## src/rtl/fp_norm_pkg.sv

```systemverilog
// Shared definitions for the iterative post-add normalizer: default widths,
// the nibble step size and the control state encoding.
package fp_norm_pkg;

  localparam int unsigned SIZE_MANTISSA = 23;
  localparam int unsigned SIZE_EXPONENT = 8;
  localparam int unsigned NIBBLE        = 4;

  typedef enum logic [1:0] {
    ST_IDLE = 2'd0,
    ST_NORM = 2'd1,
    ST_DONE = 2'd2
  } state_e;

endpackage

```

## src/rtl/fp_iterative_normalizer_if.sv

```systemverilog
// Operand/result handshake bundle between the significand adder, the
// normalizer (slave) and the rounder.
interface fp_iterative_normalizer_if
  import fp_norm_pkg::*;
#(
  parameter int unsigned SizeMantissa = SIZE_MANTISSA,
  parameter int unsigned SizeExponent = SIZE_EXPONENT
);
  localparam int unsigned ShiftW = $clog2(SizeMantissa + 2);

  logic                    valid_i;
  logic                    ready_o;
  logic [SizeMantissa+1:0] mantissa_i;
  logic [SizeExponent-1:0] exponent_i;
  logic                    valid_o;
  logic                    ready_i;
  logic [SizeMantissa:0]   mantissa_o;
  logic [SizeExponent-1:0] exponent_o;
  logic [ShiftW-1:0]       shift_o;
  logic                    right_o;
  logic                    sticky_o;
  logic                    zero_o;
  logic                    overflow_o;

  modport slave (
    input  valid_i, mantissa_i, exponent_i, ready_i,
    output ready_o, valid_o, mantissa_o, exponent_o, shift_o,
           right_o, sticky_o, zero_o, overflow_o
  );

  modport master (
    output valid_i, mantissa_i, exponent_i, ready_i,
    input  ready_o, valid_o, mantissa_o, exponent_o, shift_o,
           right_o, sticky_o, zero_o, overflow_o
  );

endinterface

```

## src/rtl/fp_norm_step.sv

```systemverilog
// One normalization step: decides, in priority order, whether the working
// value is finished or needs a carry right shift, a nibble or a single left shift.
module fp_norm_step
  import fp_norm_pkg::*;
#(
  parameter int unsigned SizeMantissa = SIZE_MANTISSA,
  parameter int unsigned SizeExponent = SIZE_EXPONENT,
  localparam int unsigned ShiftW      = $clog2(SizeMantissa + 2)
) (
  input  logic [SizeMantissa+1:0] mant_i,
  input  logic [SizeExponent-1:0] exp_i,
  output logic [SizeMantissa+1:0] mant_o,
  output logic [SizeExponent-1:0] exp_o,
  output logic [ShiftW-1:0]       amt_o,
  output logic                    done_o,
  output logic                    right_o,
  output logic                    sticky_o,
  output logic                    zero_o,
  output logic                    overflow_o
);

  localparam logic [SizeExponent-1:0] ExpOne    = SizeExponent'(1);
  localparam logic [SizeExponent-1:0] ExpNibble = SizeExponent'(NIBBLE);

  logic [SizeExponent-1:0] exp_inc;
  assign exp_inc = exp_i + ExpOne;

  always_comb begin
    // NOTE: every output gets a default first so no path through the
    // priority chain leaves a value unassigned and infers a latch.
    mant_o     = mant_i;
    exp_o      = exp_i;
    amt_o      = '0;
    done_o     = 1'b0;
    right_o    = 1'b0;
    sticky_o   = 1'b0;
    zero_o     = 1'b0;
    overflow_o = 1'b0;
    if (mant_i == '0) begin
      exp_o  = '0;
      zero_o = 1'b1;
      done_o = 1'b1;
    end else if (&exp_i) begin
      done_o = 1'b1;
    end else if (mant_i[SizeMantissa+1]) begin
      mant_o   = mant_i >> 1;
      sticky_o = mant_i[0];
      exp_o    = exp_inc;
      right_o  = 1'b1;
      done_o   = 1'b1;
      if (&exp_inc) begin
        mant_o     = '0;
        overflow_o = 1'b1;
      end
    end else if (mant_i[SizeMantissa]) begin
      done_o = 1'b1;
    end else if (exp_i == ExpOne) begin
      exp_o  = '0;
      done_o = 1'b1;
    end else if (mant_i[SizeMantissa -: NIBBLE] == '0 && exp_i > ExpNibble) begin
      // Nibble steps only while the exponent can absorb all four positions.
      mant_o = mant_i << NIBBLE;
      exp_o  = exp_i - ExpNibble;
      amt_o  = ShiftW'(NIBBLE);
    end else begin
      mant_o = mant_i << 1;
      exp_o  = exp_i - ExpOne;
      amt_o  = ShiftW'(1);
    end
  end

endmodule

```

## src/rtl/fp_iterative_normalizer.sv

```systemverilog
// Multi-cycle post-add normalizer: accepts one raw sum, iterates fp_norm_step
// until normalized, then holds the registered result until downstream takes it.
module fp_iterative_normalizer
  import fp_norm_pkg::*;
#(
  parameter int unsigned SizeMantissa = SIZE_MANTISSA,
  parameter int unsigned SizeExponent = SIZE_EXPONENT
) (
  input logic                      clk,
  input logic                      reset,
  fp_iterative_normalizer_if.slave bus
);

  localparam int unsigned ShiftW = $clog2(SizeMantissa + 2);

  state_e                  state_q, state_d;
  logic [SizeMantissa+1:0] mant_q, mant_d;
  logic [SizeExponent-1:0] exp_q, exp_d;
  logic [ShiftW-1:0]       shift_q, shift_d;
  logic                    right_q, right_d;
  logic                    sticky_q, sticky_d;
  logic                    zero_q, zero_d;
  logic                    ovf_q, ovf_d;

  logic [SizeMantissa+1:0] step_mant;
  logic [SizeExponent-1:0] step_exp;
  logic [ShiftW-1:0]       step_amt;
  logic                    step_done, step_right, step_sticky, step_zero, step_ovf;

  fp_norm_step #(
    .SizeMantissa(SizeMantissa),
    .SizeExponent(SizeExponent)
  ) u_step (
    .mant_i    (mant_q),
    .exp_i     (exp_q),
    .mant_o    (step_mant),
    .exp_o     (step_exp),
    .amt_o     (step_amt),
    .done_o    (step_done),
    .right_o   (step_right),
    .sticky_o  (step_sticky),
    .zero_o    (step_zero),
    .overflow_o(step_ovf)
  );

  always_comb begin
    state_d  = state_q;
    mant_d   = mant_q;
    exp_d    = exp_q;
    shift_d  = shift_q;
    right_d  = right_q;
    sticky_d = sticky_q;
    zero_d   = zero_q;
    ovf_d    = ovf_q;
    case (state_q)
      ST_IDLE: begin
        if (bus.valid_i) begin
          state_d  = ST_NORM;
          mant_d   = bus.mantissa_i;
          // A biased exponent of 0 carries the same scale as exponent 1.
          exp_d    = (bus.exponent_i == '0) ? SizeExponent'(1) : bus.exponent_i;
          shift_d  = '0;
          right_d  = 1'b0;
          sticky_d = 1'b0;
          zero_d   = 1'b0;
          ovf_d    = 1'b0;
        end
      end
      ST_NORM: begin
        mant_d   = step_mant;
        exp_d    = step_exp;
        shift_d  = shift_q + step_amt;
        right_d  = step_right;
        sticky_d = step_sticky;
        zero_d   = step_zero;
        ovf_d    = step_ovf;
        if (step_done) state_d = ST_DONE;
      end
      ST_DONE: begin
        if (bus.ready_i) state_d = ST_IDLE;
      end
      default: state_d = ST_IDLE;
    endcase
  end

  // NOTE: sequential state uses non-blocking assignments so every register
  // samples the pre-edge values, independent of statement order.
  always_ff @(posedge clk) begin
    if (reset) begin
      state_q  <= ST_IDLE;
      mant_q   <= '0;
      exp_q    <= '0;
      shift_q  <= '0;
      right_q  <= 1'b0;
      sticky_q <= 1'b0;
      zero_q   <= 1'b0;
      ovf_q    <= 1'b0;
    end else begin
      state_q  <= state_d;
      mant_q   <= mant_d;
      exp_q    <= exp_d;
      shift_q  <= shift_d;
      right_q  <= right_d;
      sticky_q <= sticky_d;
      zero_q   <= zero_d;
      ovf_q    <= ovf_d;
    end
  end

  assign bus.ready_o    = (state_q == ST_IDLE);
  assign bus.valid_o    = (state_q == ST_DONE);
  assign bus.mantissa_o = mant_q[SizeMantissa:0];
  assign bus.exponent_o = exp_q;
  assign bus.shift_o    = shift_q;
  assign bus.right_o    = right_q;
  assign bus.sticky_o   = sticky_q;
  assign bus.zero_o     = zero_q;
  assign bus.overflow_o = ovf_q;

endmodule

```

## src/flat_wrapper.sv

```systemverilog
// flat-port wrapper written by rule: the top's interface ports become plain ports
module fp_iterative_normalizer_flat import fp_norm_pkg::*;
#(
  parameter int unsigned SizeMantissa = SIZE_MANTISSA,
  parameter int unsigned SizeExponent = SIZE_EXPONENT
)
  (clk, reset, bus_valid_i, bus_mantissa_i, bus_exponent_i, bus_ready_i, bus_ready_o, bus_valid_o, bus_mantissa_o, bus_exponent_o, bus_shift_o, bus_right_o, bus_sticky_o, bus_zero_o, bus_overflow_o);
  fp_iterative_normalizer_if #(.SizeMantissa(SizeMantissa), .SizeExponent(SizeExponent)) bus_i ();
  input logic clk;
  input logic reset;
  input wire logic [$bits(bus_i.valid_i)-1:0] bus_valid_i;
  input wire logic [$bits(bus_i.mantissa_i)-1:0] bus_mantissa_i;
  input wire logic [$bits(bus_i.exponent_i)-1:0] bus_exponent_i;
  input wire logic [$bits(bus_i.ready_i)-1:0] bus_ready_i;
  output wire logic [$bits(bus_i.ready_o)-1:0] bus_ready_o;
  output wire logic [$bits(bus_i.valid_o)-1:0] bus_valid_o;
  output wire logic [$bits(bus_i.mantissa_o)-1:0] bus_mantissa_o;
  output wire logic [$bits(bus_i.exponent_o)-1:0] bus_exponent_o;
  output wire logic [$bits(bus_i.shift_o)-1:0] bus_shift_o;
  output wire logic [$bits(bus_i.right_o)-1:0] bus_right_o;
  output wire logic [$bits(bus_i.sticky_o)-1:0] bus_sticky_o;
  output wire logic [$bits(bus_i.zero_o)-1:0] bus_zero_o;
  output wire logic [$bits(bus_i.overflow_o)-1:0] bus_overflow_o;
  assign bus_i.valid_i = bus_valid_i;
  assign bus_i.mantissa_i = bus_mantissa_i;
  assign bus_i.exponent_i = bus_exponent_i;
  assign bus_i.ready_i = bus_ready_i;
  assign bus_ready_o = bus_i.ready_o;
  assign bus_valid_o = bus_i.valid_o;
  assign bus_mantissa_o = bus_i.mantissa_o;
  assign bus_exponent_o = bus_i.exponent_o;
  assign bus_shift_o = bus_i.shift_o;
  assign bus_right_o = bus_i.right_o;
  assign bus_sticky_o = bus_i.sticky_o;
  assign bus_zero_o = bus_i.zero_o;
  assign bus_overflow_o = bus_i.overflow_o;
  fp_iterative_normalizer #(.SizeMantissa(SizeMantissa), .SizeExponent(SizeExponent)) u_core (.clk(clk), .reset(reset), .bus(bus_i));
endmodule
```

## config.mk

```make
export PLATFORM = ihp-sg13g2
export DESIGN_NAME = fp_iterative_normalizer_flat
export DESIGN_NICKNAME = d
export VERILOG_FILES = /design/src/rtl/fp_norm_pkg.sv /design/src/rtl/fp_iterative_normalizer_if.sv /design/src/rtl/fp_norm_step.sv /design/src/rtl/fp_iterative_normalizer.sv /design/src/flat_wrapper.sv
export SDC_FILE = /design/constraint.sdc
export NUM_CORES = 1
export LEC_CHECK = 0
export BUFFER_PORTS_ARGS = -buffer_cell sg13g2_buf_2
export CORE_UTILIZATION = 55
export CTS_BUF_LIST = sg13g2_buf_8
export CTS_CLUSTER_DIAMETER = 60
export DETAILED_ROUTE_END_ITERATION = 8
export PLACE_DENSITY = 0.86
export SKIP_CTS_REPAIR_TIMING = 1
export SLEW_MARGIN = 25
export SYNTH_ARGS = -nofsm -noshare
export SYNTH_HDL_FRONTEND = slang
export SYNTH_SLANG_ARGS = --single-unit
```

## constraint.sdc

```tcl
create_clock -name clk -period 2.2 [get_ports clk]
set_clock_uncertainty 0.2 [all_clocks]
set_input_delay 0.44 -clock clk [delete_from_list [all_inputs] [get_ports clk]]
set_output_delay 0.44 -clock clk [all_outputs]
set_load 0.01 [all_outputs]
```

Word level (Yosys, flattened, before mapping)
Cells that the tools add are included.
Widths: inputs -> output; s select.
{"block": "totals", "inputBits": 37, "reg_bits": 44}
{"block": "op_classes", "order_cmp": 1, "n_reduce_logical": 13, "eq_ne": 12, "addsub": 4, "mux": 51}
{"operator": "$mux 25", "n": 7}
{"operator": "$mux 8", "n": 8}
{"operator": "$pmux 25 s2", "n": 1}
{"operator": "$logic_not 25->1", "n": 1}
{"operator": "$mux 24", "n": 1}
{"operator": "$mux 1", "n": 17}
{"operator": "$pmux 8 s2", "n": 1}
{"operator": "$reduce_and 8->1", "n": 2}
{"operator": "$mux 3", "n": 5}
{"operator": "$mux 5", "n": 2}
{"operator": "$pmux 5 s2", "n": 1}
{"operator": "$add 8x1->8 const B", "n": 1}
{"operator": "$eq 8x1->1 const B", "n": 1}
{"operator": "$gt 8x3->1 const B", "n": 1}
{"operator": "$logic_not 8->1", "n": 1}
{"operator": "$ne 2x2->1 const B", "n": 4}
{"operator": "$pmux 1 s2", "n": 4}
{"operator": "$reduce_and 4->1", "n": 2}
{"operator": "$sub 8x1->8 const B", "n": 1}
{"operator": "$sub 8x3->8 const B", "n": 1}
{"operator": "$mux 2", "n": 3}
{"operator": "$ne 3x2->1 const B", "n": 2}
{"operator": "$pmux 2 s3", "n": 1}
{"operator": "$reduce_and 6->1", "n": 1}
{"operator": "other kinds (12)", "n": 12}

Longest topological paths before layout
Gate-level depths: netlist (run 1).
{"block": "depth", "ltp_word": 10, "depth_mapped": 10, "ltp_nobuf": 6}

By module
A second synthesis (run 1) with hierarchy kept.
{"block": "hier_totals", "cells_unflattened": 565, "area_unflattened_um2": 6967.0}
{"module": "fp_iterative_normalizer", "instances": 1, "seq_area_each_um2": 2155.5, "cells_per_inst": 319, "area_per_inst_um2": 4470.4}
{"module": "fp_norm_step", "instances": 1, "seq_area_each_um2": 0.0, "cells_per_inst": 246, "area_per_inst_um2": 2496.6}

Worst setup path before layout (run 1)
OpenSTA, ideal clock, no wires.
{"block": "synth_timing", "kind": "register to register", "start": "register u_core.exp_q[3] (netlist: u_core.bus.exponent_o[3])", "end": "register u_core.mant_q[17]", "t_required_ns": 1.874, "path_slack_ns": 0.601, "period_less_slack_ns": 1.599, "path_buffers": 3, "arrival_ns": 1.272, "stages_incl_launch_ff": 10, "cell_sequence": "dfrbpq_1 > buf_4 > or4_1 > nor4_1 > or2_1 > buf_2 > buf_4 > a221oi_1 > or2_1 > o21ai_1"}
{"block": "synth_between", "elab_chain_cells": 9, "word_cells_on_any_way": 17}
{"item": "start, declared", "line_no": "fp_iterative_normalizer.sv:18", "text": "logic [SizeExponent-1:0] exp_q, exp_d;"}
{"item": "start signal, assigned", "line_no": "fp_iterative_normalizer.sv:101", "text": "exp_q <= exp_d;"}
{"item": "$gt 8x3->1", "line_no": "fp_norm_step.sv:60", "text": "end else if (mant_i[SizeMantissa -: NIBBLE] == '0 && exp_i > ExpNibble) begin"}
{"item": "$logic_and 1x1->1", "line_no": "fp_norm_step.sv:60"}
{"item": "$mux 25", "line_no": "fp_norm_step.sv:60"}
{"item": "$mux 25", "line_no": "fp_norm_step.sv:57", "text": "end else if (exp_i == ExpOne) begin"}
{"item": "$mux 25", "line_no": "fp_norm_step.sv:55", "text": "end else if (mant_i[SizeMantissa]) begin"}
{"item": "$mux 25", "line_no": "fp_norm_step.sv:45", "text": "end else if (mant_i[SizeMantissa+1]) begin"}
{"item": "$mux 25", "line_no": "fp_norm_step.sv:43", "text": "end else if (&exp_i) begin"}
{"item": "$mux 25", "line_no": "fp_norm_step.sv:39", "text": "if (mant_i == '0) begin"}
{"item": "$pmux 25 s2", "line_no": "fp_iterative_normalizer.sv:55", "text": "case (state_q)"}
{"item": "end signal, assigned", "line_no": "fp_iterative_normalizer.sv:100", "text": "mant_q <= mant_d;"}
{"item": "end, declared", "line_no": "fp_iterative_normalizer.sv:17", "text": "logic [SizeMantissa+1:0] mant_q, mant_d;"}
Parallel ways exist; a longest one is shown, timed or not. The select of a mux whose other input is x is not followed.
A chain may end at the register's enable or synchronous reset.

Final worst setup path (run 1)
{"block": "layout_timing", "start": "register u_core.mant_q[1]", "end": "register u_core.mant_q[10]"}
{"block": "layout_between", "elab_chain_cells": 3}
{"item": "$logic_not 25->1", "line_no": "fp_norm_step.sv:39"}
{"item": "$ne 2x2->1 (no source line)"}
{"item": "$reduce_and 6->1 (no source line)"}
No other way between the ends.

==> results of run 1 <==
==> logic make-up after synthesis <==
family	Yosys count	synth area share (%)
other	1	0.114
AND/OR/NAND/NOR	213	30.7
multiplexers	6	1.71
XOR/XNOR	1	0.228
flip-flops	44	33.8
AO/OA/AOI/OAI	126	22.3
buffers and inverters	78	11.2
==> stage by stage <==
step | instance area, um^2 | utilization, % | instances | worst slack [ps]
2_1_floorplan | 6680 | - | 512 | 601
3_3_place_gp | 7090 | 62.6 | 571 | 361
3_5_place_dp | 7090 | 62.6 | 571 | 294
4_1_cts | 7320 | 64.7 | 584 | 285
5_1_grt | 7320 | 64.7 | 584 | 78.4
6_report | 7320 | 64.7 | 584 | 237
==> how the worst max path moves through the flow <==
stage / from / end / slack [ps] / cells after the start
global placement: bus_valid_i / u_core.mant_q[21]$_SDFFE_PP0P_ / 360 / 9
CTS: u_core.mant_q[1]$_SDFFE_PP0P_ / u_core.mant_q[22]$_SDFFE_PP0P_ / 290 / 8
global route: u_core.mant_q[1]$_SDFFE_PP0P_ / u_core.mant_q[6]$_SDFFE_PP0P_ / 80 / 8
floorplan: u_core.bus.exponent_o[3]$_SDFFE_PP0P_ / u_core.mant_q[17]$_SDFFE_PP0P_ / 600 / 9
finish: u_core.mant_q[1]$_SDFFE_PP0P_ / u_core.mant_q[10]$_SDFFE_PP0P_ / 240 / 8
detailed placement: bus_valid_i / u_core.mant_q[22]$_SDFFE_PP0P_ / 290 / 9
==> critical path: stages (launching register included) <==
cell and delay, ps:
dfrbpq_1 230, nor4_1 260, and4_1 270, nand3_1 170, nand3_1 130, buf_1 190
buf_1 200, nand3_1 120, o21ai_1 60
==> where the power goes <==
group	internal, W	switching [W]
clock	0.000306	0.000215
combinational	0.000533	0.000790
sequential	0.00132	0.000183
==> state kept, by name, indices dropped and copies added, names as in the netlist <==
signal / flops
u_core.bus.shift_o: 5
u_core.bus.right_o: 1
u_core.state_q: 2
u_core.bus.exponent_o: 8
u_core.bus.sticky_o: 1
u_core.bus.overflow_o: 1
u_core.bus.zero_o: 1
u_core.mant_q: 25
==> cell type report <==
| type | count | area share [%] |
|---|---|---|
| clock buffer | 9 | 2.90 |
| clock inverter | 4 | 0.297 |
| inverter | 10 | 0.743 |
| multi-input combinational | 346 | 47.7 |
| sequential | 44 | 29.4 |
| tie | 44 | 4.36 |
| timing repair buffer | 127 | 14.5 |
==> placed cells by master (no fill, tap or decap), types with 9 or more instances in the layout <==
cell type / count
nor3_1: 11
nor2_1: 41
nand3_1: 35
inv_1: 14
dfrbpq_1: 44
o21ai_1: 41
or2_1: 23
buf_2: 79
a21oi_1: 23
a21o_1: 24
buf_1: 48
tiehi: 44
buf_8: 9
and2_1: 27
nor4_1: 10
a221oi_1: 32
nand2_1: 28
==> metal layers <==
layer	vias up	track usage (%)	part of all wire, %
Metal2	1715	26.4	51
Metal1	1876	-	-
Metal3	182	15.3	42
Metal4	2	0.530	6.2
Metal5	-	0	0.15
==> impl_results.md, run 1 <==
* Run status: completed
* Number of cell rows at 28
* Number of max-fanout violations in the final report at 0
* Critical Path RT at 2040 ps
* Antenna viol nets, final at 0
* Number of clock buffers inserted by TritonCTS at 9
* Hold WC Path Type: reg2reg
* Cell count after synthesis at 469
* Final Max Tran Viols at 0
* Proportion of layout cells with a drive suffix above 1 at 16.1%
* Worst hold path endpoint: u_core.bus.shift_o[1]$_SDFFE_PP0P_
* Unrepaired setup endpoints after global routing: false
* #FFs+latches synth at 44
* CP max FO at 8
* Total Routed Length at 15100 um
* # H-tree levels at 3
* Launching point of the worst reg2reg path: u_core.mant_q[1]$_SDFFE_PP0P_
* Detailed-route DRC error count at 0
* Initial standard-cell utilization of the core at 56.2%
* Actual transition at the worst max-transition pin at 303 ps
* Clock transition at the registers of the reported paths at 30 ps
* Die extent in x at 143 um
* Routed wirelength normalized by instance count at 25.8 um
* Sequential fraction of the synthesis area at 33.8%
* Count of endpoints failing hold in the final timing report at 0
* Critical Path AT at 1800 ps
* Final total power at 0.00334 W
* Setup tns final at 0 ps
* Biggest area consumer among synthesized cells: dfrbpq_1
* DRT Metal2 WL at 7760 um
* Number of global-route vias before repair at 3647
* DRC violation total after the first TritonRoute iteration at 405
* Total leakage power at 284 nW
* Commonest cells in the synthesized netlist: buf_1 (47), dfrbpq_1 (44), nor2_1 (41), o21ai_1 (41), nand3_1 (35)
* Total Die Area at 20300 um^2
* Well-Tap Cells at 0
* Number of fill cells at 605
* Chip height at 143 um
* Antenna fix cells at 0
* Via count normalized by instance count at 6.46
* Area used by multi-input combinational logic at 3500 um^2
* All-Layer GR Usage at 10.2%
* Fmax at 509 MHz
* Core Footprint at 11300 um^2
* Post-layout nets at 619
* Synth top area share at 33.8%
* First drt pass iteration count at 4
* Power per unit of standard cell area at 456 nW/um^2
* First-pass GRT wire length at 23500 um
* Synth area leaders: dfrbpq_1 (34%), a221oi_1 (7.3%), o21ai_1 (5.8%)
* Top-level I/O count at 80
* Area of the mapped netlist at 6370 um^2
* Distinct cell type count after synthesis at 33
* Startpoint of the tightest hold check path: u_core.bus.shift_o[1]$_SDFFE_PP0P_
* Maximum number of buffers from clock root to sink at 2
* Crit start category: register
* Worst Setup End Kind: register
* Most frequent cell after synthesis: buf_1
* Portion of the clock cycle consumed by the worst path in the final layout at 89.2%
* Final setup violating endpoints at 0
* Detailed placement HPWL at 12000 um
* # Max-Cap Violations at 0
* Top_reg_cell synth: dfrbpq_1
* IO Port Bufs at 79
* Final-layout worst hold slack at 116 ps
* Yosys Warn Count at 1
* Final weighted congestion in routability-driven placement at 0.537
* Flip-flop and latch area at 2160 um^2
* Average cell area after synthesis at 13.6 um^2
* Worst-skew pair later-pin latency at 180 ps
* IR drop worst, VDD at 6.62 mV
* Metal4 Wirelength at 933 um
* TritonCTS clock tree: done
* Post-layout min period at 1960 ps
* Max-Slew Margin vs Limit at 87.9%
* Pin count of the biggest net entering global routing at 9
* Antenna violations before repair at 0
* Slack of the worst reg-to-reg path at 240 ps
* Overflow after GRT at 0
* Path depth of the worst reg2reg path at 8
* Via count of the routed design at 3775
* Layout overhead on the synthesized area at 14.9%
* Length of routed Metal3 wiring at 6370 um
* Number of stages on the worst hold path at 2
* Worst setup path category: reg2reg
* Buffer cell driving the clock tree root: buf_8
* FF-to-FF End: u_core.mant_q[10]$_SDFFE_PP0P_
* # clock sinks at 44
Note: power is estimated with default switching activity, not from simulation.
==> run 2, diff against run 1 <==
Settings changed: BUFFER_PORTS_ARGS -buffer_cell sg13g2_buf_2 to unset, DONT_BUFFER_PORTS set to 1, GPL_TIMING_DRIVEN set to 0, PLACE_DENSITY 0.86 to 0.78.
==> run 2 against run 1 <==
Net effect: register-to-register slack got worse by 130 ps; final cell count fell by 3.3%; non-clock buffer count fell by 19; sequential cell count did not move; critical path type unchanged.
==> impl_results.md, run 2 (synthesis results as in run 1) <==
* Power per unit of standard cell area at 482 nW/um^2
* Critical Path RT at 2050 ps
* Top-level I/O count at 80
* Setup tns final at 0 ps
* Post-layout nets at 600
* Antenna viol nets, final at 0
* First-pass GRT wire length at 24500 um
* Core Footprint at 11300 um^2
* Total Die Area at 20300 um^2
* All-Layer GR Usage at 10.8%
* TritonCTS clock tree: done
* Path depth of the worst reg2reg path at 13
* Detailed-route DRC error count at 0
* Via count of the routed design at 3725
* Number of global-route vias before repair at 3635
* Number of max-fanout violations in the final report at 0
* Proportion of layout cells with a drive suffix above 1 at 7.61%
* Commonest cells after routing, fill and taps aside: buf_1 (82), dfrbpq_1 (44), tiehi (44), nor2_1 (41), o21ai_1 (41)
* Antenna violations before repair at 0
* Die extent in x at 143 um
* Total leakage power at 288 nW
* # Max-Cap Violations at 0
* DRC violation total after the first TritonRoute iteration at 352
* Number of clock buffers inserted by TritonCTS at 9
* Clock transition at the registers of the reported paths at 30 ps
* Critical Path AT at 1940 ps
* First drt pass iteration count at 4
* Worst hold path endpoint: u_core.bus.zero_o$_SDFFE_PP0P_
* Antenna fix cells at 0
* Overflow after GRT at 0
* Cell repeated most along the worst path: buf_2
* Buffer cell driving the clock tree root: buf_8
* Maximum number of buffers from clock root to sink at 2
* Max-Slew Margin vs Limit at 89.2%
* Launching point of the worst reg2reg path: u_core.bus.exponent_o[4]$_SDFFE_PP0P_
* Total Routed Length at 15800 um
* Most flops, register: u_core.mant_q
* IO Port Bufs at 0
* Slowest cell delay on critical path at 210 ps
* Count of endpoints failing hold in the final timing report at 0
* Number of cell rows at 28
* Chip height at 143 um
* Flip-flop count of the largest register after layout at 25
* Pin count of the biggest net entering global routing at 9
* Slack of the worst reg-to-reg path at 110 ps
* Number of stages on the worst hold path at 2
* Final setup violating endpoints at 0
* Run status: completed
* Actual transition at the worst max-transition pin at 272 ps
* Detailed placement HPWL at 12600 um
* CP max FO at 8
* Portion of the clock cycle consumed by the worst path in the final layout at 95.0%
* Cell area after layout at 7240 um^2
* Final weighted congestion in routability-driven placement at 0.497
* Startpoint of the tightest hold check path: u_core.bus.zero_o$_SDFFE_PP0P_
* IR drop worst, VDD at 5.18 mV
* # clock sinks at 44
* Placed standard-cell area at 6920 um^2
* Initial standard-cell utilization of the core at 56.2%
* Well-Tap Cells at 0
* Final Max Tran Viols at 0
* Critical-path cell with the highest stage delay: dfrbpq_1
* Post-layout min period at 2090 ps
* Layout overhead on the synthesized area at 13.6%
* Critical Path, Cell by Cell: buf_4 -> buf_2 -> and4_1 -> buf_2 -> nand3_1 -> buf_2 -> buf_1 -> buf_2 -> buf_1 -> a21o_1 -> a221oi_1 -> or2_1 -> o21ai_1
* Worst Setup End Kind: register
* Commonest non-fill, non-tap cell in the layout: buf_1
* FF-to-FF End: u_core.mant_q[13]$_SDFFE_PP0P_
* Number of fill cells at 620
* Via count normalized by instance count at 6.59
* Worst-skew pair later-pin latency at 180 ps
* Routed wirelength normalized by instance count at 27.9 um
* # H-tree levels at 3
* Hold WC Path Type: reg2reg
* Fmax at 478 MHz
* Crit start category: register
* Worst setup path category: reg2reg
[run 2: cell count changes in the layout (fill, tap and decap cells not counted)]
| cell | change |
|---|---|
| buf_16 | +1 |
| buf_4 | +6 |
| nor4_2 | +2 |
| buf_8 | +4 |
| buf_1 | +34 |
| nor4_1 | -2 |
| buf_2 | -64 |
[run 2: how the worst max path moves through the flow]
stage | start | endpoint | slack [ps] | cells past startpoint
floorplan | u_core.bus.exponent_o[3]$_SDFFE_PP0P_ | u_core.mant_q[17]$_SDFFE_PP0P_ | 600 | 9
global placement | u_core.bus.exponent_o[3]$_SDFFE_PP0P_ | u_core.mant_q[14]$_SDFFE_PP0P_ | 400 | 9
detailed placement | u_core.bus.exponent_o[2]$_SDFFE_PP0P_ | u_core.mant_q[11]$_SDFFE_PP0P_ | 40 | 11
CTS | u_core.bus.exponent_o[2]$_SDFFE_PP0P_ | u_core.mant_q[18]$_SDFFE_PP0P_ | 30 | 11
global route | u_core.bus.exponent_o[3]$_SDFFE_PP0P_ | u_core.mant_q[18]$_SDFFE_PP0P_ | -10 | 11
finish | u_core.bus.exponent_o[4]$_SDFFE_PP0P_ | u_core.mant_q[13]$_SDFFE_PP0P_ | 110 | 13
[run 2: per-layer routing]
layer	up-vias	routed length [um]	global-route usage [%]
Metal1	1847	-	-
Metal2	1687	7740	27.5
Metal3	191	6960	16.8
Metal4	0	1080	0.184
Metal5	-	0	0
[run 2: worst max-delay path: cells and delay by family (launching register included)]
family,cells,cell delay [ps]
buf+inv,7,880
compound gates,3,280
simple gates,3,420
flops,1,210
[run 2: metrics by stage]
stage / instances / total power [W] / setup slack (ps) / hold slack [ps] / utilization [%]
6_report: 565 / 0.00349 / 109 / 138 / 63.9
5_1_grt: 565 / 0.00370 / -11.2 / 165 / 63.9
4_1_cts: 558 / 0.00343 / 27.6 / 151 / 63.2
3_5_place_dp: 545 / 0.00290 / 38.6 / 143 / 61.1
3_3_place_gp: 512 / 0.00279 / 399 / 133 / 59.0
2_1_floorplan: 512 / 0.00249 / 601 / 102 / -
[run 2: final cells by class]
| cell class | instances | area [um^2] | area share (%) |
|---|---|---|---|
| Clock inverter | 4 | 21.8 | 0.301 |
| Timing Repair Buffer | 40 | 299 | 4.14 |
| Buffer | 68 | 659 | 9.10 |
| Inverter | 10 | 54.4 | 0.752 |
| Clock buffer | 9 | 212 | 2.93 |
| Tie cell | 44 | 319 | 4.41 |
| Multi-Input combinational cell | 346 | 3520 | 48.6 |
| Sequential cell | 44 | 2160 | 29.8 |
[run 2: power by group]
part           internal (W)  switching (W)
combinational      0.000634       0.000840
clock              0.000306       0.000220
sequential          0.00132       0.000169
==> run 3, diff against run 2 <==
Settings changed: BUFFER_PORTS_ARGS set to -buffer_cell sg13g2_buf_2, DONT_BUFFER_PORTS 1 to unset, PLACE_DENSITY 0.78 to 0.86.
==> run 3 against run 2 <==
Net effect: largest cell class unchanged; global-route usage increased by 0.12 points; final area increased by 9.6%; maximum frequency increased by 0.31%; register-to-register slack about the same; die area unchanged; clock-buffer cell count unchanged; largest power group is now combinational cells; highest routed layer is now Metal5; clock power decreased by 2%; first-iteration DRC count increased by 31%; total power increased by 3.3%.
==> impl_results.md, run 3 (synthesis results as in run 1) <==
* Hold WC Path Type: reg2reg
* FF-to-FF End: u_core.mant_q[5]$_SDFFE_PP0P_
* First drt pass iteration count at 5
* Proportion of layout cells with a drive suffix above 1 at 18.5%
* Critical Path, Cell by Cell: buf_4 -> buf_1 -> or4_1 -> nor4_2 -> or2_1 -> buf_2 -> buf_8 -> buf_1 -> a221oi_1 -> or2_1 -> o21ai_1
* Worst Setup End Kind: register
* Overflow after GRT at 0
* Routed wirelength normalized by instance count at 25.0 um
* Critical-path cell with the highest stage delay: or4_1
* Detailed-route DRC error count at 0
* Top-level I/O count at 80
* Layout overhead on the synthesized area at 24.5%
* Commonest non-fill, non-tap cell in the layout: buf_2
* Critical Path RT at 2050 ps
* Antenna fix cells at 0
* # clock sinks at 44
* Post-layout utilization of the core at 70.1%
* Number of clock buffers inserted by TritonCTS at 9
* Number of stages on the worst hold path at 2
* Post-layout nets at 677
* Critical Path AT at 1930 ps
* Total Die Area at 20300 um^2
* Detailed placement HPWL at 12900 um
* Setup tns final at 0 ps
* Total leakage power at 253 nW
* Metal4 usage in global routing at 0.576%
* # Max-Cap Violations at 0
* Post-layout min period at 2080 ps
* Commonest cells after routing, fill and taps aside: buf_2 (91), buf_1 (83), dfrbpq_1 (44), tiehi (44)
* First-pass GRT wire length at 25200 um
* Final weighted congestion in routability-driven placement at 0.495
* Well-Tap Cells at 0
* Number of cell rows at 28
* Maximum number of buffers from clock root to sink at 2
* Final setup violating endpoints at 0
* Count of endpoints failing hold in the final timing report at 0
* Via count normalized by instance count at 6.27
* Most flops, register: u_core.mant_q
* Number of global-route vias before repair at 3972
* Crit start category: register
* TritonCTS clock tree: done
* Final total power at 0.00360 W
* Portion of the clock cycle consumed by the worst path in the final layout at 94.8%
* Launching point of the worst reg2reg path: u_core.bus.exponent_o[3]$_SDFFE_PP0P_
* All-Layer GR Usage at 10.9%
* Flip-flop count of the largest register after layout at 25
* Core Footprint at 11300 um^2
* CP max FO at 8
* Top Usage Layer GRT: Metal2
* Pin count of the biggest net entering global routing at 9
* # H-tree levels at 3
* DRC violation total after the first TritonRoute iteration at 461
* Run status: completed
* Worst-skew pair later-pin latency at 170 ps
* Cell area after layout at 7940 um^2
* Metal3 demand-to-capacity share in global routing at 16.9%
* Antenna viol nets, final at 0
* Via count of the routed design at 4026
* Path depth of the worst reg2reg path at 11
* Number of max-fanout violations in the final report at 0
* Placed standard-cell area at 7630 um^2
* Final Max Tran Viols at 0
* Slowest cell delay on critical path at 270 ps
* Chip height at 143 um
* Clock transition at the registers of the reported paths at 30 ps
* Power per unit of standard cell area at 454 nW/um^2
* Buffer cell driving the clock tree root: buf_8
* Antenna violations before repair at 0
* Slack of the worst reg-to-reg path at 120 ps
* IR drop worst, VDD at 5.37 mV
* Fmax at 480 MHz
* Startpoint of the tightest hold check path: u_core.bus.overflow_o$_SDFFE_PP0P_
* Worst hold path endpoint: u_core.bus.overflow_o$_SDFFE_PP0P_
* Worst setup path category: reg2reg
* Number of fill cells at 592
* Fraction of Metal2 tracks used by global routing at 27.5%
* IO Port Bufs at 78
* Total Routed Length at 16100 um
* Die extent in x at 143 um
* Actual transition at the worst max-transition pin at 286 ps
* Max-Slew Margin vs Limit at 88.6%
* Initial standard-cell utilization of the core at 56.2%
## run 3: changes by cell type in the layout (fill, tap and decap cells not counted), sizes merged
| cell | delta |
|---|---|
| buf | +77 |
## run 3: area by class of cell
type                       instances  area (um^2)  area share (%)
tie                               44          319            4.02
clock buffer                       9          212            2.67
timing repair buffer             117          996            12.6
buffer                            68          659            8.30
multi-input combinational        346         3520            44.3
inverter                          10         54.4           0.686
clock inverter                     4         21.8           0.274
sequential                        44         2160            27.2
## run 3: per-stage QoR
step / hold slack, ps / worst slack [ps] / std cells
after floorplan: 102 / 601 / 512
after global placement: 94.5 / 397 / 590
after detailed placement: 103 / 76.2 / 623
after CTS: 110 / 46.4 / 636
after global routing: 123 / -7.65 / 642
final: 109 / 115 / 642
## run 3: worst max path at each step
stage	startpoint	endpoint	depth (start not counted)
after floorplan	u_core.bus.exponent_o[3]$_SDFFE_PP0P_	u_core.mant_q[17]$_SDFFE_PP0P_	9
after global placement	u_core.mant_q[4]$_SDFFE_PP0P_	u_core.mant_q[12]$_SDFFE_PP0P_	9
after detailed placement	u_core.bus.exponent_o[3]$_SDFFE_PP0P_	u_core.mant_q[14]$_SDFFE_PP0P_	11
after CTS	u_core.bus.exponent_o[3]$_SDFFE_PP0P_	u_core.mant_q[14]$_SDFFE_PP0P_	11
after global routing	u_core.bus.exponent_o[3]$_SDFFE_PP0P_	u_core.mant_q[17]$_SDFFE_PP0P_	12
final	u_core.bus.exponent_o[3]$_SDFFE_PP0P_	u_core.mant_q[5]$_SDFFE_PP0P_	11
## run 3: power breakdown
part,switching [W],internal (W)
sequential,0.000154,0.00132
combinational,0.000893,0.000722
clock,0.000210,0.000306
## run 3: metal layers
layer	up-vias	routed length, um
Metal1	1996	-
Metal2	1779	7860
Metal3	248	6910
Metal4	3	1280
Metal5	-	16
## run 3: worst max-delay path, delay by kind of cell, from the launching register on
| family | cells | cell delay (ps) |
|---|---|---|
| AOI/OAI and AO/OA | 2 | 210 |
| DFF | 1 | 200 |
| and+or+nand+nor | 4 | 720 |
| buffers and inverters | 5 | 620 |
